$ cat config.mk
export PLATFORM = ihp-sg13g2
export DESIGN_NAME = idex_pipe_reg
export DESIGN_NICKNAME = d
export VERILOG_FILES = /design/src/rtl/idex_pipe_reg.sv
export SDC_FILE = /design/constraint.sdc
export NUM_CORES = 1
export LEC_CHECK = 0
export BUFFER_PORTS_ARGS = -buffer_cell sg13g2_buf_4
export CAP_MARGIN = 25
export CORE_MARGIN = 18
export CORE_UTILIZATION = 45
export DETAILED_ROUTE_END_ITERATION = 8
export PLACE_DENSITY = 0.75
export SETUP_SLACK_MARGIN = 0.5
export SYNTH_ARGS = -nofsm -noshare
export SYNTH_HDL_FRONTEND = slang
export SYNTH_SLANG_ARGS = --single-unit
$ cat constraint.sdc
create_clock -name clock -period 1.57 [get_ports clock]
set_input_delay 0.314 -clock clock [delete_from_list [all_inputs] [get_ports clock]]
set_output_delay 0.314 -clock clock [all_outputs]
set_load 0.03 [all_outputs]
$ cat src/rtl/idex_pipe_reg.sv
// idex_pipe_reg: ID/EX pipeline register with valid tracking, stall hold, flush bubbles and saturating perf counters
// Ports: clock/reset (sync, active-high, sampled on the edge chosen by NEG_EDGE); stall holds everything;
//  flush loads a bubble; valid marks a real decode instruction; clr_cnt zeroes both counters.
//  Datapath (PC4, dadoRs, dadoRt, sinalExtendido), address (rt_mux, rd_mux, rs_fw, rt_fw) and control
//  (ALUOp, regDst, branch, memRead, memtoReg, memWrite, ALUSrc, regWrite) inputs each have a registered
//  *_out copy; valid_out tracks the EX instruction; bubble_cnt/stall_cnt count bubble and stall edges.
module idex_pipe_reg #(
   parameter int DATA_W   = 32,
   parameter int REG_A_W  = 5,
   parameter int ALUOP_W  = 2,
   parameter int CNT_W    = 16,
   parameter bit NEG_EDGE = 1'b1
) (
   input  logic               clock,
   input  logic               reset,
   input  logic               stall,
   input  logic               flush,
   input  logic               valid,
   input  logic               clr_cnt,
   input  logic [DATA_W-1:0]  PC4,
   input  logic [DATA_W-1:0]  dadoRs,
   input  logic [DATA_W-1:0]  dadoRt,
   input  logic [DATA_W-1:0]  sinalExtendido,
   input  logic [REG_A_W-1:0] rt_mux,
   input  logic [REG_A_W-1:0] rd_mux,
   input  logic [REG_A_W-1:0] rs_fw,
   input  logic [REG_A_W-1:0] rt_fw,
   input  logic [ALUOP_W-1:0] ALUOp,
   input  logic               regDst,
   input  logic               branch,
   input  logic               memRead,
   input  logic               memtoReg,
   input  logic               memWrite,
   input  logic               ALUSrc,
   input  logic               regWrite,
   output logic [DATA_W-1:0]  PC4_out,
   output logic [DATA_W-1:0]  dadoRs_out,
   output logic [DATA_W-1:0]  dadoRt_out,
   output logic [DATA_W-1:0]  sinalExtendido_out,
   output logic [REG_A_W-1:0] rt_mux_out,
   output logic [REG_A_W-1:0] rd_mux_out,
   output logic [REG_A_W-1:0] rs_fw_out,
   output logic [REG_A_W-1:0] rt_fw_out,
   output logic [ALUOP_W-1:0] ALUOp_out,
   output logic               regDst_out,
   output logic               branch_out,
   output logic               memRead_out,
   output logic               memtoReg_out,
   output logic               memWrite_out,
   output logic               ALUSrc_out,
   output logic               regWrite_out,
   output logic               valid_out,
   output logic [CNT_W-1:0]   bubble_cnt,
   output logic [CNT_W-1:0]   stall_cnt
);
   localparam int DW = 4*DATA_W + 4*REG_A_W;
   localparam int CW = ALUOP_W + 7;
   localparam logic [CNT_W-1:0] ONE = 1;
   logic [DW-1:0]    in_dat, dat_d, dat_q;
   logic [CW-1:0]    in_ctl, ctl_d, ctl_q;
   logic             vld_d, vld_q;
   logic [CNT_W-1:0] bub_d, bub_q, stl_d, stl_q;
   logic             load, bub_inc, stl_inc;
   assign in_dat = {PC4, dadoRs, dadoRt, sinalExtendido, rt_mux, rd_mux, rs_fw, rt_fw};
   assign in_ctl = {ALUOp, regDst, branch, memRead, memtoReg, memWrite, ALUSrc, regWrite};
   always_comb begin
      load    = !flush && !stall;
      // flush keeps datapath/address fields; only control and valid are squashed
      dat_d   = load ? in_dat : dat_q;
      ctl_d   = flush ? '0 : stall ? ctl_q : valid ? in_ctl : '0;
      vld_d   = flush ? 1'b0 : stall ? vld_q : valid;
      bub_inc = flush || (load && !valid);
      stl_inc = !flush && stall;
      bub_d   = clr_cnt ? '0 : (bub_inc && bub_q != '1) ? bub_q + ONE : bub_q;
      stl_d   = clr_cnt ? '0 : (stl_inc && stl_q != '1) ? stl_q + ONE : stl_q;
   end
   if (NEG_EDGE) begin : g_neg
      always_ff @(negedge clock) begin
         if (reset) begin
            dat_q <= '0;
            ctl_q <= '0;
            vld_q <= 1'b0;
            bub_q <= '0;
            stl_q <= '0;
         end else begin
            dat_q <= dat_d;
            ctl_q <= ctl_d;
            vld_q <= vld_d;
            bub_q <= bub_d;
            stl_q <= stl_d;
         end
      end
   end else begin : g_pos
      always_ff @(posedge clock) begin
         if (reset) begin
            dat_q <= '0;
            ctl_q <= '0;
            vld_q <= 1'b0;
            bub_q <= '0;
            stl_q <= '0;
         end else begin
            dat_q <= dat_d;
            ctl_q <= ctl_d;
            vld_q <= vld_d;
            bub_q <= bub_d;
            stl_q <= stl_d;
         end
      end
   end
   assign {PC4_out, dadoRs_out, dadoRt_out, sinalExtendido_out,
           rt_mux_out, rd_mux_out, rs_fw_out, rt_fw_out} = dat_q;
   assign {ALUOp_out, regDst_out, branch_out, memRead_out, memtoReg_out,
           memWrite_out, ALUSrc_out, regWrite_out} = ctl_q;
   assign valid_out  = vld_q;
   assign bubble_cnt = bub_q;
   assign stall_cnt  = stl_q;
endmodule

$ cat ihp-sg13g2_excerpts/config.mk
# From ihp-sg13g2/config.mk (excerpt)
# The design's config.mk overrides what is set with ?=.
export DONT_USE_CELLS += \
sg13g2_lgcp_1 \
sg13g2_sighold \
sg13g2_slgcp_1 \
sg13g2_dfrbp_2
export CORE_MARGIN ?= 17.5
export PLACE_DENSITY ?= 0.65
export MIN_ROUTING_LAYER    ?= Metal2
export MAX_ROUTING_LAYER    ?= Metal5
$ cat ihp-sg13g2_excerpts/tech.lef
# From ihp-sg13g2/lef/sg13g2_tech.lef (excerpt)
LAYER Metal1
  TYPE ROUTING ;
  DIRECTION HORIZONTAL ;
  PITCH 0.42 ;
  WIDTH 0.16 ;
END Metal1
LAYER Metal2
  TYPE ROUTING ;
  DIRECTION VERTICAL ;
  PITCH 0.48 ;
  WIDTH 0.20 ;
END Metal2
LAYER Metal3
  TYPE ROUTING ;
  DIRECTION HORIZONTAL ;
  PITCH 0.42 ;
  WIDTH 0.20 ;
END Metal3
LAYER Metal4
  TYPE ROUTING ;
  DIRECTION VERTICAL ;
  PITCH 0.48 ;
  WIDTH 0.20 ;
END Metal4
LAYER Metal5
  TYPE ROUTING ;
  DIRECTION HORIZONTAL ;
  PITCH 0.42 ;
  WIDTH 0.20 ;
END Metal5
# From ihp-sg13g2/lef/sg13g2_stdcell.lef (excerpt)
SITE CoreSite
  CLASS CORE ;
  SIZE 0.48 BY 3.78 ;
END CoreSite
$ cat ihp-sg13g2_excerpts/setRC.tcl
# From ihp-sg13g2/setRC.tcl (excerpt)
# kohm/um and pF/um, for estimates until the routed wires are extracted.
set_layer_rc -layer Metal2 -resistance 2.53519E-03 -capacitance 1.69121E-04
set_layer_rc -layer Metal3 -resistance 1.54329E-03 -capacitance 1.82832E-04
set_layer_rc -layer Metal4 -resistance 6.31424E-04 -capacitance 1.66454E-04
set_layer_rc -layer Metal5 -resistance 6.84051E-04 -capacitance 8.57431E-05
set_wire_rc -signal -resistance 2.07259E-03 -capacitance 1.73072E-04
set_wire_rc -clock -resistance 2.48603E-03 -capacitance 1.44812E-04
$ cat ihp-sg13g2_excerpts/cells.lib
/* An excerpt, not the whole library; the values are those that the flow read. Cells: for some kinds
   of gate, the type with the most instances after synthesis (run 1). The tables are samples, cut to
   their first index points. Other cells, attributes and tables are omitted. */
/* ihp-sg13g2/lib/sg13g2_stdcell_typ_1p20V_25C.lib */
library (sg13g2_stdcell_typ_1p20V_25C) {
  delay_model : table_lookup;
  capacitive_load_unit (1,pf);
  leakage_power_unit : "1pW";
  time_unit : "1ns";
  voltage_unit : "1V";
  nom_temperature : 25;
  nom_voltage : 1.2;
  operating_conditions (sg13g2_stdcell_typ_1p20V_25C) {
    process : 1;
    temperature : 25;
    voltage : 1.2;
  }
  power_lut_template (POWER_7x7ds1) {
    variable_1 : input_transition_time;
    variable_2 : total_output_net_capacitance;
  }
  power_lut_template (passive_POWER_7x1ds1) {
    variable_1 : input_transition_time;
  }
  cell (sg13g2_a21oi_1) {
    area : 9.072;
    cell_leakage_power : 114.477;
    pin (Y) {
      direction : "output";
      function : "!((A1*A2)+B1)";
    }
    pin (A1) {
      direction : "input";
      capacitance : 0.00301392;
    }
    pin (A2) {
      direction : "input";
      capacitance : 0.00304949;
    }
    pin (B1) {
      direction : "input";
      capacitance : 0.00287829;
    }
  }
  cell (sg13g2_buf_1) {
    area : 7.2576;
    cell_leakage_power : 110.317;
    pin (X) {
      direction : "output";
      function : "A";
    }
    pin (A) {
      direction : "input";
      capacitance : 0.00226339;
    }
  }
  cell (sg13g2_dfrbpq_1) {
    area : 48.9888;
    cell_leakage_power : 510.516;
    pin (Q) {
      direction : "output";
      function : "IQ";
    }
    pin (CLK) {
      direction : "input";
      capacitance : 0.00276968;
      internal_power () {
        rise_power (passive_POWER_7x1ds1) {
          index_1 ("0.0186, 0.0966, 0.174");
          values ( \
            "0.0110468, 0.0106605, 0.0106869" \
          );
        }
      }
    }
    pin (D) {
      direction : "input";
      capacitance : 0.00141962;
    }
    pin (RESET_B) {
      direction : "input";
      capacitance : 0.00508666;
    }
    ff (IQ,IQN) {
      clear : "RESET_B'";
      clocked_on : "CLK";
      next_state : "D";
    }
  }
  cell (sg13g2_nand2_1) {
    area : 7.2576;
    cell_leakage_power : 81.2456;
    pin (Y) {
      direction : "output";
      function : "!(A*B)";
      internal_power () {
        related_pin : "B";
        rise_power (POWER_7x7ds1) {
          index_1 ("0.0186, 0.0966");
          index_2 ("0.001, 0.0234, 0.039");
          values ( \
            "0.00191815, 0.00206323, 0.00203896", \
            "0.00176814, 0.00192937, 0.00193448" \
          );
        }
      }
    }
    pin (A) {
      direction : "input";
      capacitance : 0.00288593;
    }
    pin (B) {
      direction : "input";
      capacitance : 0.00297812;
    }
  }
}
; ---- Cells and area after synthesis (run 1), for the excerpt's cell types
[synth_cells_by_type]
columns = cell, n, total_area_um2
row1 = nand2_1, 309, 2242.6
row2 = dfrbpq_1, 190, 9307.9
row3 = a21oi_1, 170, 1542.2
row4 = buf_1, 68, 493.5
row5 = types not in the excerpt (26), 177, 1786.8
row6 = total, 914, 15373.0

==> results.md, run 1 <==
- Parity-gate share of the synthesized area counting xor and xnor cells: 0
- Initial cell density of the core: 0.4597
- Detailed placement HPWL: ~34000 µm
- Die outline width: 220.8 µm
- Post-synthesis instance total: 914
- Area fraction in compound gates after synthesis: 0.1199
- Last stage reached: 5_1_grt
- Summed instance area of the synthesized netlist: roughly 15000 µm²
- Post-synthesis simple-gate area fraction: 0.2245
- Count of port buffers added during placement: roughly 350
- Distinct cell type count after synthesis: 30
- Leading post-synthesis cells by instance count: sg13g2_nand2_1, sg13g2_dfrbpq_1, sg13g2_a21oi_1
- Most common cell in the netlist: sg13g2_nand2_1
- H-tree levels: 5
- Area share of the largest cell type after synthesis: 0.6055
- Bufs on Longest Clock Path: 3
- Mux share of post-synthesis cell area: 0.009442
- Clock Sinks: 190
- Placed Instances: about 1.5k
- Grt repair worst endpoint: sinalExtendido_out[30]
- Gpl congestion: around 0.57
- Die Ht: 220.8 µm
- Cts-stage hold buffer count: 0
- Synthesized area per cell: approximately 17 µm²
- Largest cells by area after synthesis: sg13g2_dfrbpq_1, sg13g2_nand2_1, sg13g2_a21oi_1
- Top FF cell, synth: sg13g2_dfrbpq_1
- Maximum number of pins on one net before global-route repair: 17
- Sequential area share after synthesis: 0.6055
- Synth area leader: sg13g2_dfrbpq_1
- Number of register bits inferred by synthesis: 190
- Number of warnings printed during yosys synthesis: 1
- Worst endpoint type: output port
- Outcome: stopped before the end
- CTS Root Buffer Type: sg13g2_buf_8
- Number of top-level pins: 353
- Main combinational cell family by area after synthesis: simple AND/OR/NAND/NOR gates
- Standard-cell row count: 48
- Total clock buffers created by CTS: 49
- First Error: [ERROR DPL-0038] Utilization greater than 100%, impossible to legalize
## cell families after synthesis
group / after synthesis
multiplexers: 8
AND/OR/NAND/NOR: 431
flip-flops: 190
other: 1
buffers and inverters: 84
AO/OA/AOI/OAI: 200
## per-stage QoR
step,hold WS (ps),area (µm²),TNS (ps),worst slack (ps)
global placement,277.7,24150,-50430,-373.7
floorplan,322.0,18810,-34510,-316.6
detailed placement,281.3,24160,-54000,-471.9
CTS,304.3,32220,-38840,-237.0
## timing repair
item                       CTS
setup buffers              182
pin swaps                  147
setup endpoints to repair  380
resized for setup          450
==> run 2, diff against run 1 <==
Settings changed: CORE_UTILIZATION 45 to 30, PLACE_DENSITY 0.75 to not set, PLACE_DENSITY_LB_ADDON set to 0.15, SETUP_SLACK_MARGIN 0.5 to not set.
==> results.md, run 2 <==
- Source of the worst register-to-register timing path: bubble_cnt[4]
- Maximum number of pins on one net before global-route repair: 17
- Crit path from: stall_cnt[3]
- Synth area leader: sg13g2_dfrbpq_1 (unchanged)
- Slew at the pin with the worst max-slew slack: approximately 330 ps
- Detailed placement HPWL: 35310 µm (was 34320 µm)
- Max-cap violations: 0
- Static leakage: approximately 1.5 µW
- Violations in the final reports: fanout limit, setup timing
- Kind of path behind the tightest hold check: reg2reg
- Leftover overflow at the end of global routing: 0
- H-tree levels: 5 (unchanged)
- Vias in the first global route: between 9k and 10k
- Count of port buffers added during placement: 352 (unchanged)
- Number of failing setup endpoints in the final timing report: 190
- Standard-cell row count: 59 (was 48)
- Post-DP Area: 23950 µm² (was 24160 µm²)
- Critical path type: reg2out
- # DRC: 0
- Register clock-pin slew on the reported worst setup and hold paths: around 30 ps
- Outcome: finished with violations (was stopped before the end)
- Distinct cell type count after synthesis: 30 (unchanged)
- Count of cell instances traversed by the critical path: 1
- Largest cells by area after synthesis: sg13g2_dfrbpq_1, sg13g2_nand2_1, sg13g2_a21oi_1 (unchanged)
- Summed instance area of the synthesized netlist: 15370 µm² (unchanged)
- Sum of buffers and inverters on the critical path: 1
- Global-route wire length before repair: 69290 µm
- Die Ht: 262.4 µm (was 220.8 µm)
- Crit Path Max Fanout: 2
- Top FF cell, synth: sg13g2_dfrbpq_1 (unchanged)
- Number of register bits inferred by synthesis: 190 (unchanged)
- Die Area: 68840 µm²
- Clock Sinks: 190 (unchanged)
- Critical path's largest stage delay: about 210 ps
- Layout overhead on the synthesized area: 98.60%
- Antenna Nets Post-Route: 0
- Initial antenna violation count: 0
- Crit path cell chain: buf_8
- Synthesized area per cell: 16.82 µm² (unchanged)
- Cts-stage hold buffer count: 0 (unchanged)
- Global-route usage over all layers: 0.08712
- DR WL/cell: about 24 µm
- Hold Fails Final Rpt: 0
- Total core area: 50420 µm²
- Final Max Slew Viols: 0
- Post-synthesis instance total: 914 (unchanged)
- Headroom to the max-slew limit: 0.8682
- Setup ws final: -215.1 ps
- Violation count after the first detailed-route iteration: 356
- Cell type of the slowest stage on the worst timing path: sg13g2_dfrbpq_2
- Leading post-synthesis cells by instance count: sg13g2_nand2_1, sg13g2_dfrbpq_1, sg13g2_a21oi_1 (unchanged)
- Sequential area share after synthesis: 0.6055 (unchanged)
- Commonest non-fill, non-tap cell in the layout: sg13g2_buf_8
- Bufs on Longest Clock Path: 3 (unchanged)
- Well-tap cell count: 0
- Number of cells on the worst reg-to-reg path: 7
- Worst-case clock skew: around 12 ps
- Area share of the largest cell type after synthesis: 0.6055 (unchanged)
- Clock tree from TritonCTS: built
- Latest clock arrival within the worst-skew pair: roughly 400 ps
- CTS Root Buffer Type: sg13g2_buf_8 (unchanged)
- Highest ir drop seen on vdd: approximately 9400 µV
- Via count: just over 9k
- Count of filler cells inserted in the layout: approximately 2.7k
- Largest reg by FF count: dat_q
- Initial DRT Pass Iterations: 4
- Total clock buffers created by CTS: 49 (unchanged)
- Gpl congestion: 0.5408 (was 0.5704)
- Max FFs per register: about 150
- Areal power density over the cells: between 400 and 500 nW/µm²
- Required time of the critical path: approximately 1300 ps
- Number of warnings printed during yosys synthesis: 1 (unchanged)
- Die outline width: 262.4 µm (was 220.8 µm)
- Vias per cell: around 4.6
- Setup repair after global routing missed its margin: yes
- Crit start category: register
- Multi-input logic area: between 6000 and 7000 µm²
- Initial cell density of the core: 0.3049 (was 0.4597)
- Commonest non-fill, non-tap cells in the layout: sg13g2_buf_8, sg13g2_buf_1, sg13g2_inv_1
- Final non-filler cell area: between 30000 and 40000 µm²
- Destination of the worst register-to-register timing path: bubble_cnt[14]
- # nets final: 2124
- Max-fanout violation count: 1
- FF+latch area: around 9700 µm²
- Reg2reg setup slack: around 220 ps
- Kind of cell with the highest combined delay on the critical path: flip-flops
- Number of top-level pins: 353 (unchanged)
- Most common cell in the netlist: sg13g2_nand2_1 (unchanged)
- Final wirelength: 47120 µm
- Antenna cell count: 0
- Sum of negative setup slack: -35230 ps
- Worst setup EP type: output port
- Critical Path AT: approximately 1500 ps
- Layout cell share with drive strength beyond 1: 0.4615
- Worst setup endpoint: stall_cnt[3]
-- run 2: logic make-up after synthesis --
family	after synthesis	share of synthesized area
AND/OR/NAND/NOR	431	0.2245
AO/OA/AOI/OAI	200	0.1199
buffers and inverters	84	0.04025
flip-flops	190	0.6055
other	1	0.0004721
multiplexers	8	0.009442
-- run 2: final cells by class --
| type | count | share of cell area |
|---|---|---|
| multi-input combinational | 639 | 0.2084 |
| inverter | 10 | 0.001783 |
| timing repair buffer | 691 | 0.3450 |
| clock buffer | 49 | 0.04927 |
| tie | 190 | 0.04517 |
| clock inverter | 192 | 0.03423 |
| sequential | 190 | 0.3162 |
-- run 2: worst min path at each step --
stage,startpoint,cells after the start,end,slack [ps]
floorplan,dat_q[0],2,dat_q[0],350
global placement,dat_q[35],2,dat_q[35],280
detailed placement,dat_q[126],2,dat_q[126],290
CTS,dat_q[41],2,dat_q[41],300
global route,dat_q[19],2,dat_q[19],320
finish,dat_q[41],2,dat_q[41],300
-- run 2: routing by layer --
| layer | share of wire | GRT usage | routed length [µm] | vias up |
|---|---|---|---|---|
| Metal2 | 0.55 | 0.2140 | 25750 | 3910 |
| Metal3 | 0.44 | 0.1410 | 20700 | 101 |
| Metal5 | 0 | 0 | 0 | - |
| Metal4 | 0.014 | 0.0008774 | 670 | 0 |
| Metal1 | - | - | - | 5101 |
-- run 2: what timing repair did --
action	in CTS	in global routing
endpoints found under the setup margin	327	253
resized for setup	409	66
pin swaps	6	16
setup buffers	127	56
-- run 2: per-stage QoR --
step	setup slack, ps	utilization	power (µW)	hold slack [ps]	std cells
floorplan	-316.8	-	8007	354.0	1103
global route	-276.1	0.6055	14730	315.0	1961
finish	-215.1	0.6055	14090	300.2	1961
CTS	-232.4	0.5890	14050	302.7	1905
global placement	-473.7	0.4751	8572	280.3	1538
detailed placement	-511.8	0.4751	8577	285.7	1538
-- run 2: power by group --
part | switching, µW | internal (µW) | total (µW)
Clock | 2270 | 3410 | 5680
Sequential | 85.9 | 6840 | 6930
Combinational | 648 | 829 | 1480
No activity file was read; power rests on OpenSTA's default activity.
==> run 3, diff against run 2 <==
Settings changed: PLACE_DENSITY set to 0.58, PLACE_DENSITY_LB_ADDON 0.15 to not set.
==> results.md, run 3 (same netlist as run 2, synthesis figures left out) <==
- Outcome: finished with violations (unchanged)
- Violations in the final reports: fanout limit, setup timing (unchanged)
- Sum of buffers and inverters on the critical path: 1 (unchanged)
- Cell type of the slowest stage on the worst timing path: sg13g2_dfrbpq_2 (unchanged)
- Gpl congestion: 0.5367 (was 0.5408)
- DR WL/cell: 23.64 µm (was 24.03 µm)
- Switching Power: 2991 µW (was 3006 µW)
- Max FFs per register: 148 (unchanged)
- Max-fanout violation count: 1 (unchanged)
- Max-cap violations: 0 (unchanged)
- H-tree levels: 5 (unchanged)
- Initial antenna violation count: 0 (unchanged)
- Global-route wire length before repair: 69270 µm (was 69290 µm)
- Commonest non-fill, non-tap cell in the layout: sg13g2_buf_1 (was sg13g2_buf_8)
- Slew at the pin with the worst max-slew slack: 370.9 ps (was 330.5 ps)
- Hold Fails Final Rpt: 0 (unchanged)
- Initial DRT Pass Iterations: 4 (unchanged)
- Layout overhead on the synthesized area: 96.44% (was 98.60%)
- Final wirelength: 46740 µm (was 47120 µm)
- Areal power density over the cells: 465.4 nW/µm² (was 461.5 nW/µm²)
- Total clock buffers created by CTS: 49 (unchanged)
- Number of instances on the worst hold path: 2 (unchanged)
- Total core area: 50420 µm² (unchanged)
- Vias in the first global route: 9474 (was 9524)
- Placed Instances: 1540 (was 1538)
- Worst Hold End: dat_q[94] (was dat_q[41])
- Multi-input logic area: 6113 µm² (was 6361 µm²)
- Global-route usage over all layers: 0.08730 (was 0.08712)
- Detailed placement HPWL: 35200 µm (was 35310 µm)
- Layout cell share with drive strength beyond 1: 0.4264 (was 0.4615)
- Headroom to the max-slew limit: 0.8521 (was 0.8682)
- Detailed-routed wire length on Metal3: 21210 µm (was 20700 µm)
- Number of top-level pins: 353 (unchanged)
- Violation count after the first detailed-route iteration: 306 (was 356)
- CTS Root Buffer Type: sg13g2_buf_8 (unchanged)
- Antenna Nets Post-Route: 0 (unchanged)
- Destination of the worst register-to-register timing path: stall_cnt[1] (was bubble_cnt[14])
- Share of total power in the clock network: 0.405 (was 0.403)
- # DRC: 0 (unchanged)
- Kind of path behind the tightest hold check: reg2reg (unchanged)
- Static leakage: 1.571 µW (was 1.546 µW)
- Critical path type: reg2out (unchanged)
- Standard-cell row count: 59 (unchanged)
- Share of total power in sequential cells: 0.493 (was 0.492)
- Hold Path Origin: dat_q[94] (was dat_q[41])
- Cts-stage hold buffer count: 0 (unchanged)
- Leftover overflow at the end of global routing: 0 (unchanged)
- Worst slack after detailed placement: -859.5 ps (was -511.8 ps)
- Final Instance Count excl. Fillers: 1977 (was 1961)
- Worst-case clock skew: 8.990 ps (was 11.96 ps)
- Maximum number of pins on one net before global-route repair: 17 (unchanged)
- Net switching share of the total power: 0.2128 (was 0.2133)
- Die Ht: 262.4 µm (unchanged)
- Final Max Slew Viols: 0 (unchanged)
- Latest clock arrival within the worst-skew pair: 390 ps (about the same)
- Number of failing setup endpoints in the final timing report: 190 (unchanged)
- Die outline width: 262.4 µm (unchanged)
- Source of the worst register-to-register timing path: stall_cnt[0] (was bubble_cnt[4])
- Initial cell density of the core: 0.3049 (unchanged)
- Kind of cell with the highest combined delay on the critical path: flip-flops (unchanged)
- Crit start category: register (unchanged)
- Via count: 9102 (was 9112)
- Critical Path AT: 1460 ps (was 1470 ps)
- Clock tree from TritonCTS: built (unchanged)
- Setup repair after global routing missed its margin: yes (unchanged)
- Number of cells on the worst reg-to-reg path: 5 (was 7)
- Antenna cell count: 0 (unchanged)
- FF+latch area: 9653 µm² (unchanged)
- Fraction of power consumed by combinational cells: 0.102 (was 0.105)
- Setup ws final: -208.6 ps (was -215.1 ps)
- Crit path cell chain: buf_8 (unchanged)
- Reg2reg setup slack: 200 ps (was 220 ps)
- Largest reg by FF count: dat_q (unchanged)
- Clock Sinks: 190 (unchanged)
- Vias per cell: 4.604 (was 4.647)
- Commonest non-fill, non-tap cells in the layout: sg13g2_buf_1, sg13g2_buf_8, sg13g2_inv_1 (was sg13g2_buf_8, sg13g2_buf_1, sg13g2_inv_1)
- DRT Metal2 WL: 25050 µm (was 25750 µm)
- Internal Pwr Total: 11060 µW (was 11080 µW)
- Crit Path Max Fanout: 2 (unchanged)
- Highest ir drop seen on vdd: 10680 µV (was 9399 µV)
- # nets final: 2140 (was 2124)
- Critical path's largest stage delay: 200 ps (was 210 ps)
- Design Power: 14050 µW (was 14090 µW)
- Count of filler cells inserted in the layout: 2635 (was 2673)
- Worst setup EP type: output port (unchanged)
- Routed length on Metal4: 449 µm (was 670 µm)
- Well-tap cell count: 0 (unchanged)
- Required time of the critical path: 1260 ps (about the same)
- Bufs on Longest Clock Path: 3 (unchanged)
- Highest signal layer in the routed design: Metal5 (was Metal4)
- Die Area: 68840 µm² (unchanged)
- Count of port buffers added during placement: 352 (unchanged)
- Register clock-pin slew on the reported worst setup and hold paths: 40 ps (was 30 ps)
[run 3: power groups by stage]
stage,clock network [µW],logic [µW],registers [µW]
finish,5690,1440,6930
detailed placement,519,1160,6900
CTS,5720,1400,6930
floorplan,519,446,7040
global route,6240,1540,6930
global placement,519,1160,6890
[run 3: per-stage QoR]
| step | utilization | setup TNS (ps) | hold slack (ps) | cell area [µm²] |
|---|---|---|---|---|
| after floorplan | - | -34610 | 354.0 | 18470 |
| after global placement | 0.4755 | -70840 | 280.0 | 23980 |
| after detailed placement | 0.4758 | -80540 | 283.8 | 23990 |
| after CTS | 0.5883 | -40550 | 304.1 | 29660 |
| after global routing | 0.5989 | -44890 | 316.4 | 30200 |
| final | 0.5989 | -35680 | 303.7 | 30200 |
[run 3: area by class of cell]
| class | count | area share |
|---|---|---|
| Timing Repair Buffer | 707 | 0.3461 |
| Sequential cell | 190 | 0.3196 |
| Multi-Input combinational cell | 639 | 0.2024 |
| Clock buffer | 49 | 0.04981 |
| Tie cell | 190 | 0.04566 |
| Clock inverter | 192 | 0.03461 |
| Inverter | 10 | 0.001802 |
[run 3: worst max path at each step]
| stage | slack [ps] | startpoint | endpoint | cells past startpoint |
|---|---|---|---|---|
| 4_1_cts | -240 | dat_q[91] | dadoRs_out[7] | 1 |
| 2_1_floorplan | -320 | stall | bubble_cnt[10] | 6 |
| 5_1_grt | -270 | bubble_cnt[14] | bubble_cnt[14] | 1 |
| 3_3_place_gp | -450 | stall | dat_q[66] | 7 |
| 3_5_place_dp | -860 | flush | dat_q[29] | 9 |
| 6_report | -210 | dat_q[105] | dadoRs_out[21] | 1 |
[run 3: routing by layer]
metal / vias up / track usage
Metal1: 5129 / -
Metal2: 3897 / 0.2118
Metal3: 74 / 0.1440
Metal4: 2 / 0.00006267
Metal5: - / 0
[run 3: what timing repair did]
item,4_1_cts,5_1_grt
endpoints found under the setup margin,293,240
setup buffers,136,61
gates resized for setup,392,13
cloned,0,0
pin swaps,2,5
==> run 4, diff against run 3 <==
Settings changed: CORE_ASPECT_RATIO set to 0.9.
==> results.md, run 4 (same netlist as run 2, synthesis figures left out) <==
- Outcome: finished with violations (unchanged)
- Violations in the final reports: fanout limit, setup timing (unchanged)
- Count of cell instances traversed by the critical path: 1 (unchanged)
- Register clock-pin slew on the reported worst setup and hold paths: 40 ps (about the same)
- Crit path cell chain: buf_8 (unchanged)
- Max-cap violations: 0 (unchanged)
- Max-fanout violation count: 1 (unchanged)
- Bufs on Longest Clock Path: 3 (unchanged)
- Via count: 9184 (was 9102)
- Number of failing setup endpoints in the final timing report: 190 (unchanged)
- Global-route usage over all layers: 0.08933 (was 0.08730)
- Gpl congestion: 0.5909 (was 0.5367)
- Number of instances on the worst hold path: 2 (unchanged)
- Final Max Slew Viols: 0 (unchanged)
- Leftover overflow at the end of global routing: 0 (unchanged)
- Well-tap cell count: 0 (unchanged)
- Critical path type: reg2out (unchanged)
- Crit start category: register (unchanged)
- Latest clock arrival within the worst-skew pair: 390 ps (about the same)
- Clock tree from TritonCTS: built (unchanged)
- Commonest non-fill, non-tap cell in the layout: sg13g2_buf_8 (was sg13g2_buf_1)
- Clock Sinks: 190 (unchanged)
- Maximum number of pins on one net before global-route repair: 17 (unchanged)
- Initial antenna violation count: 0 (unchanged)
- Design Power: 14070 µW (was 14050 µW)
- Sum of negative setup slack: -35770 ps (was -35680 ps)
- Hold Fails Final Rpt: 0 (unchanged)
- Areal power density over the cells: 467.1 nW/µm² (was 465.4 nW/µm²)
- Antenna Nets Post-Route: 0 (unchanged)
- Worst slack after detailed placement: -528.8 ps (was -859.5 ps)
- Slew at the pin with the worst max-slew slack: 346.9 ps (was 370.9 ps)
- Standard-cell row count: 56 (was 59)
- Kind of path behind the tightest hold check: reg2reg (unchanged)
- Number of cells on the worst reg-to-reg path: 6 (was 5)
- Headroom to the max-slew limit: 0.8617 (was 0.8521)
- Cts-stage hold buffer count: 0 (unchanged)
- Number of top-level pins: 353 (unchanged)
- H-tree levels: 5 (unchanged)
- Kind of cell with the highest combined delay on the critical path: flip-flops (unchanged)
- Global-route wire length before repair: 70540 µm (was 69270 µm)
- Detailed placement HPWL: 35710 µm (was 35200 µm)
- Sum of buffers and inverters on the critical path: 1 (unchanged)
- CTS Root Buffer Type: sg13g2_buf_8 (unchanged)
- Static leakage: 1.569 µW (was 1.571 µW)
- Required time of the critical path: 1260 ps (about the same)
- Worst setup EP type: output port (unchanged)
- Antenna cell count: 0 (unchanged)
- Setup repair after global routing missed its margin: yes (unchanged)
- Die Area: 68860 µm² (was 68840 µm²)
- Vias per cell: 4.681 (was 4.604)
- Critical path's largest stage delay: 210 ps (was 200 ps)
- Count of port buffers added during placement: 352 (unchanged)
- Crit Path Max Fanout: 2 (unchanged)
- Die outline width: 274.6 µm (was 262.4 µm)
- Die Ht: 250.8 µm (was 262.4 µm)
- Cell type of the slowest stage on the worst timing path: sg13g2_dfrbpq_2 (unchanged)
- Violation count after the first detailed-route iteration: 377 (was 306)
- Fraction of the core area covered by cells at the end of the flow: 0.5975 (was 0.5989)
- Total clock buffers created by CTS: 49 (unchanged)
- Initial cell density of the core: 0.3050 (was 0.3049)
- Commonest non-fill, non-tap cells in the layout: sg13g2_buf_8, sg13g2_buf_1, sg13g2_inv_1 (was sg13g2_buf_1, sg13g2_buf_8, sg13g2_inv_1)
- Critical Path AT: 1480 ps (was 1460 ps)
- # nets final: 2125 (was 2140)
- Initial DRT Pass Iterations: 4 (unchanged)
- Final-layout worst hold slack: 299.2 ps (was 303.7 ps)
- Setup ws final: -229.0 ps (was -208.6 ps)
- Layout overhead on the synthesized area: 95.88% (was 96.44%)
- DR WL/cell: 24.25 µm (was 23.64 µm)
- Layout cell share with drive strength beyond 1: 0.4317 (was 0.4264)
- # DRC: 0 (unchanged)
- Final wirelength: 47580 µm (was 46740 µm)
- Highest ir drop seen on vdd: 12830 µV (was 10680 µV)
- Largest reg by FF count: dat_q (unchanged)
- Max FFs per register: 148 (unchanged)
- Total core area: 50400 µm² (was 50420 µm²)
- Vias in the first global route: 9583 (was 9474)
- Worst-case clock skew: 13.08 ps (was 8.990 ps)
-- run 4: changes by cell type in the layout (fill, tap and decap cells not counted), moves of 2 or more --
cell and delta:
sg13g2_buf_1 -19, sg13g2_buf_4 +4, sg13g2_a21oi_1 +2, sg13g2_a21oi_2 -2
sg13g2_buf_8 +2
-- run 4: area by class of cell --
cell class                 instances  area [µm²]
clock buffer                      49        1504
clock inverter                   192        1045
fill                            2680       20280
inverter                          10       54.43
multi-input combinational        639        6115
sequential                       190        9653
tie                              190        1379
timing repair buffer             692       10360
-- run 4: timing repair --
action,CTS,global route
gates resized for setup,384,8
hold endpoints to repair,0,0
pin swaps,1,6
endpoints found under the setup margin,329,233
setup buffers,129,54
-- run 4: layer usage --
layer,share of wire,global-route usage,wire (µm)
Metal2,0.55,0.2218,26220
Metal4,0.017,0.001080,814
Metal5,0,0,0
Metal3,0.43,0.1436,20550
-- run 4: per-stage QoR --
step	std cells	cell area, µm²
after global placement	1539	24070
after global routing	1962	30110
after CTS	1908	29640
after floorplan	1103	18470
final	1962	30110
after detailed placement	1539	24070
-- run 4: report_power, final --
part	switching, µW	total [µW]	internal (µW)
combinational	633	1440	806
clock	2280	5700	3410
sequential	87.9	6930	6840
total	3000	14100	11100
-- run 4: final timing paths --
path / start / to / slack (ps)
setup reg to reg: stall_cnt[0] / stall_cnt[1] / 150
hold / removal: dat_q[6] / dat_q[6] / 300
hold reg to reg: dat_q[6] / dat_q[6] / 300
setup / recovery: dat_q[108] / dadoRs_out[24] / -230
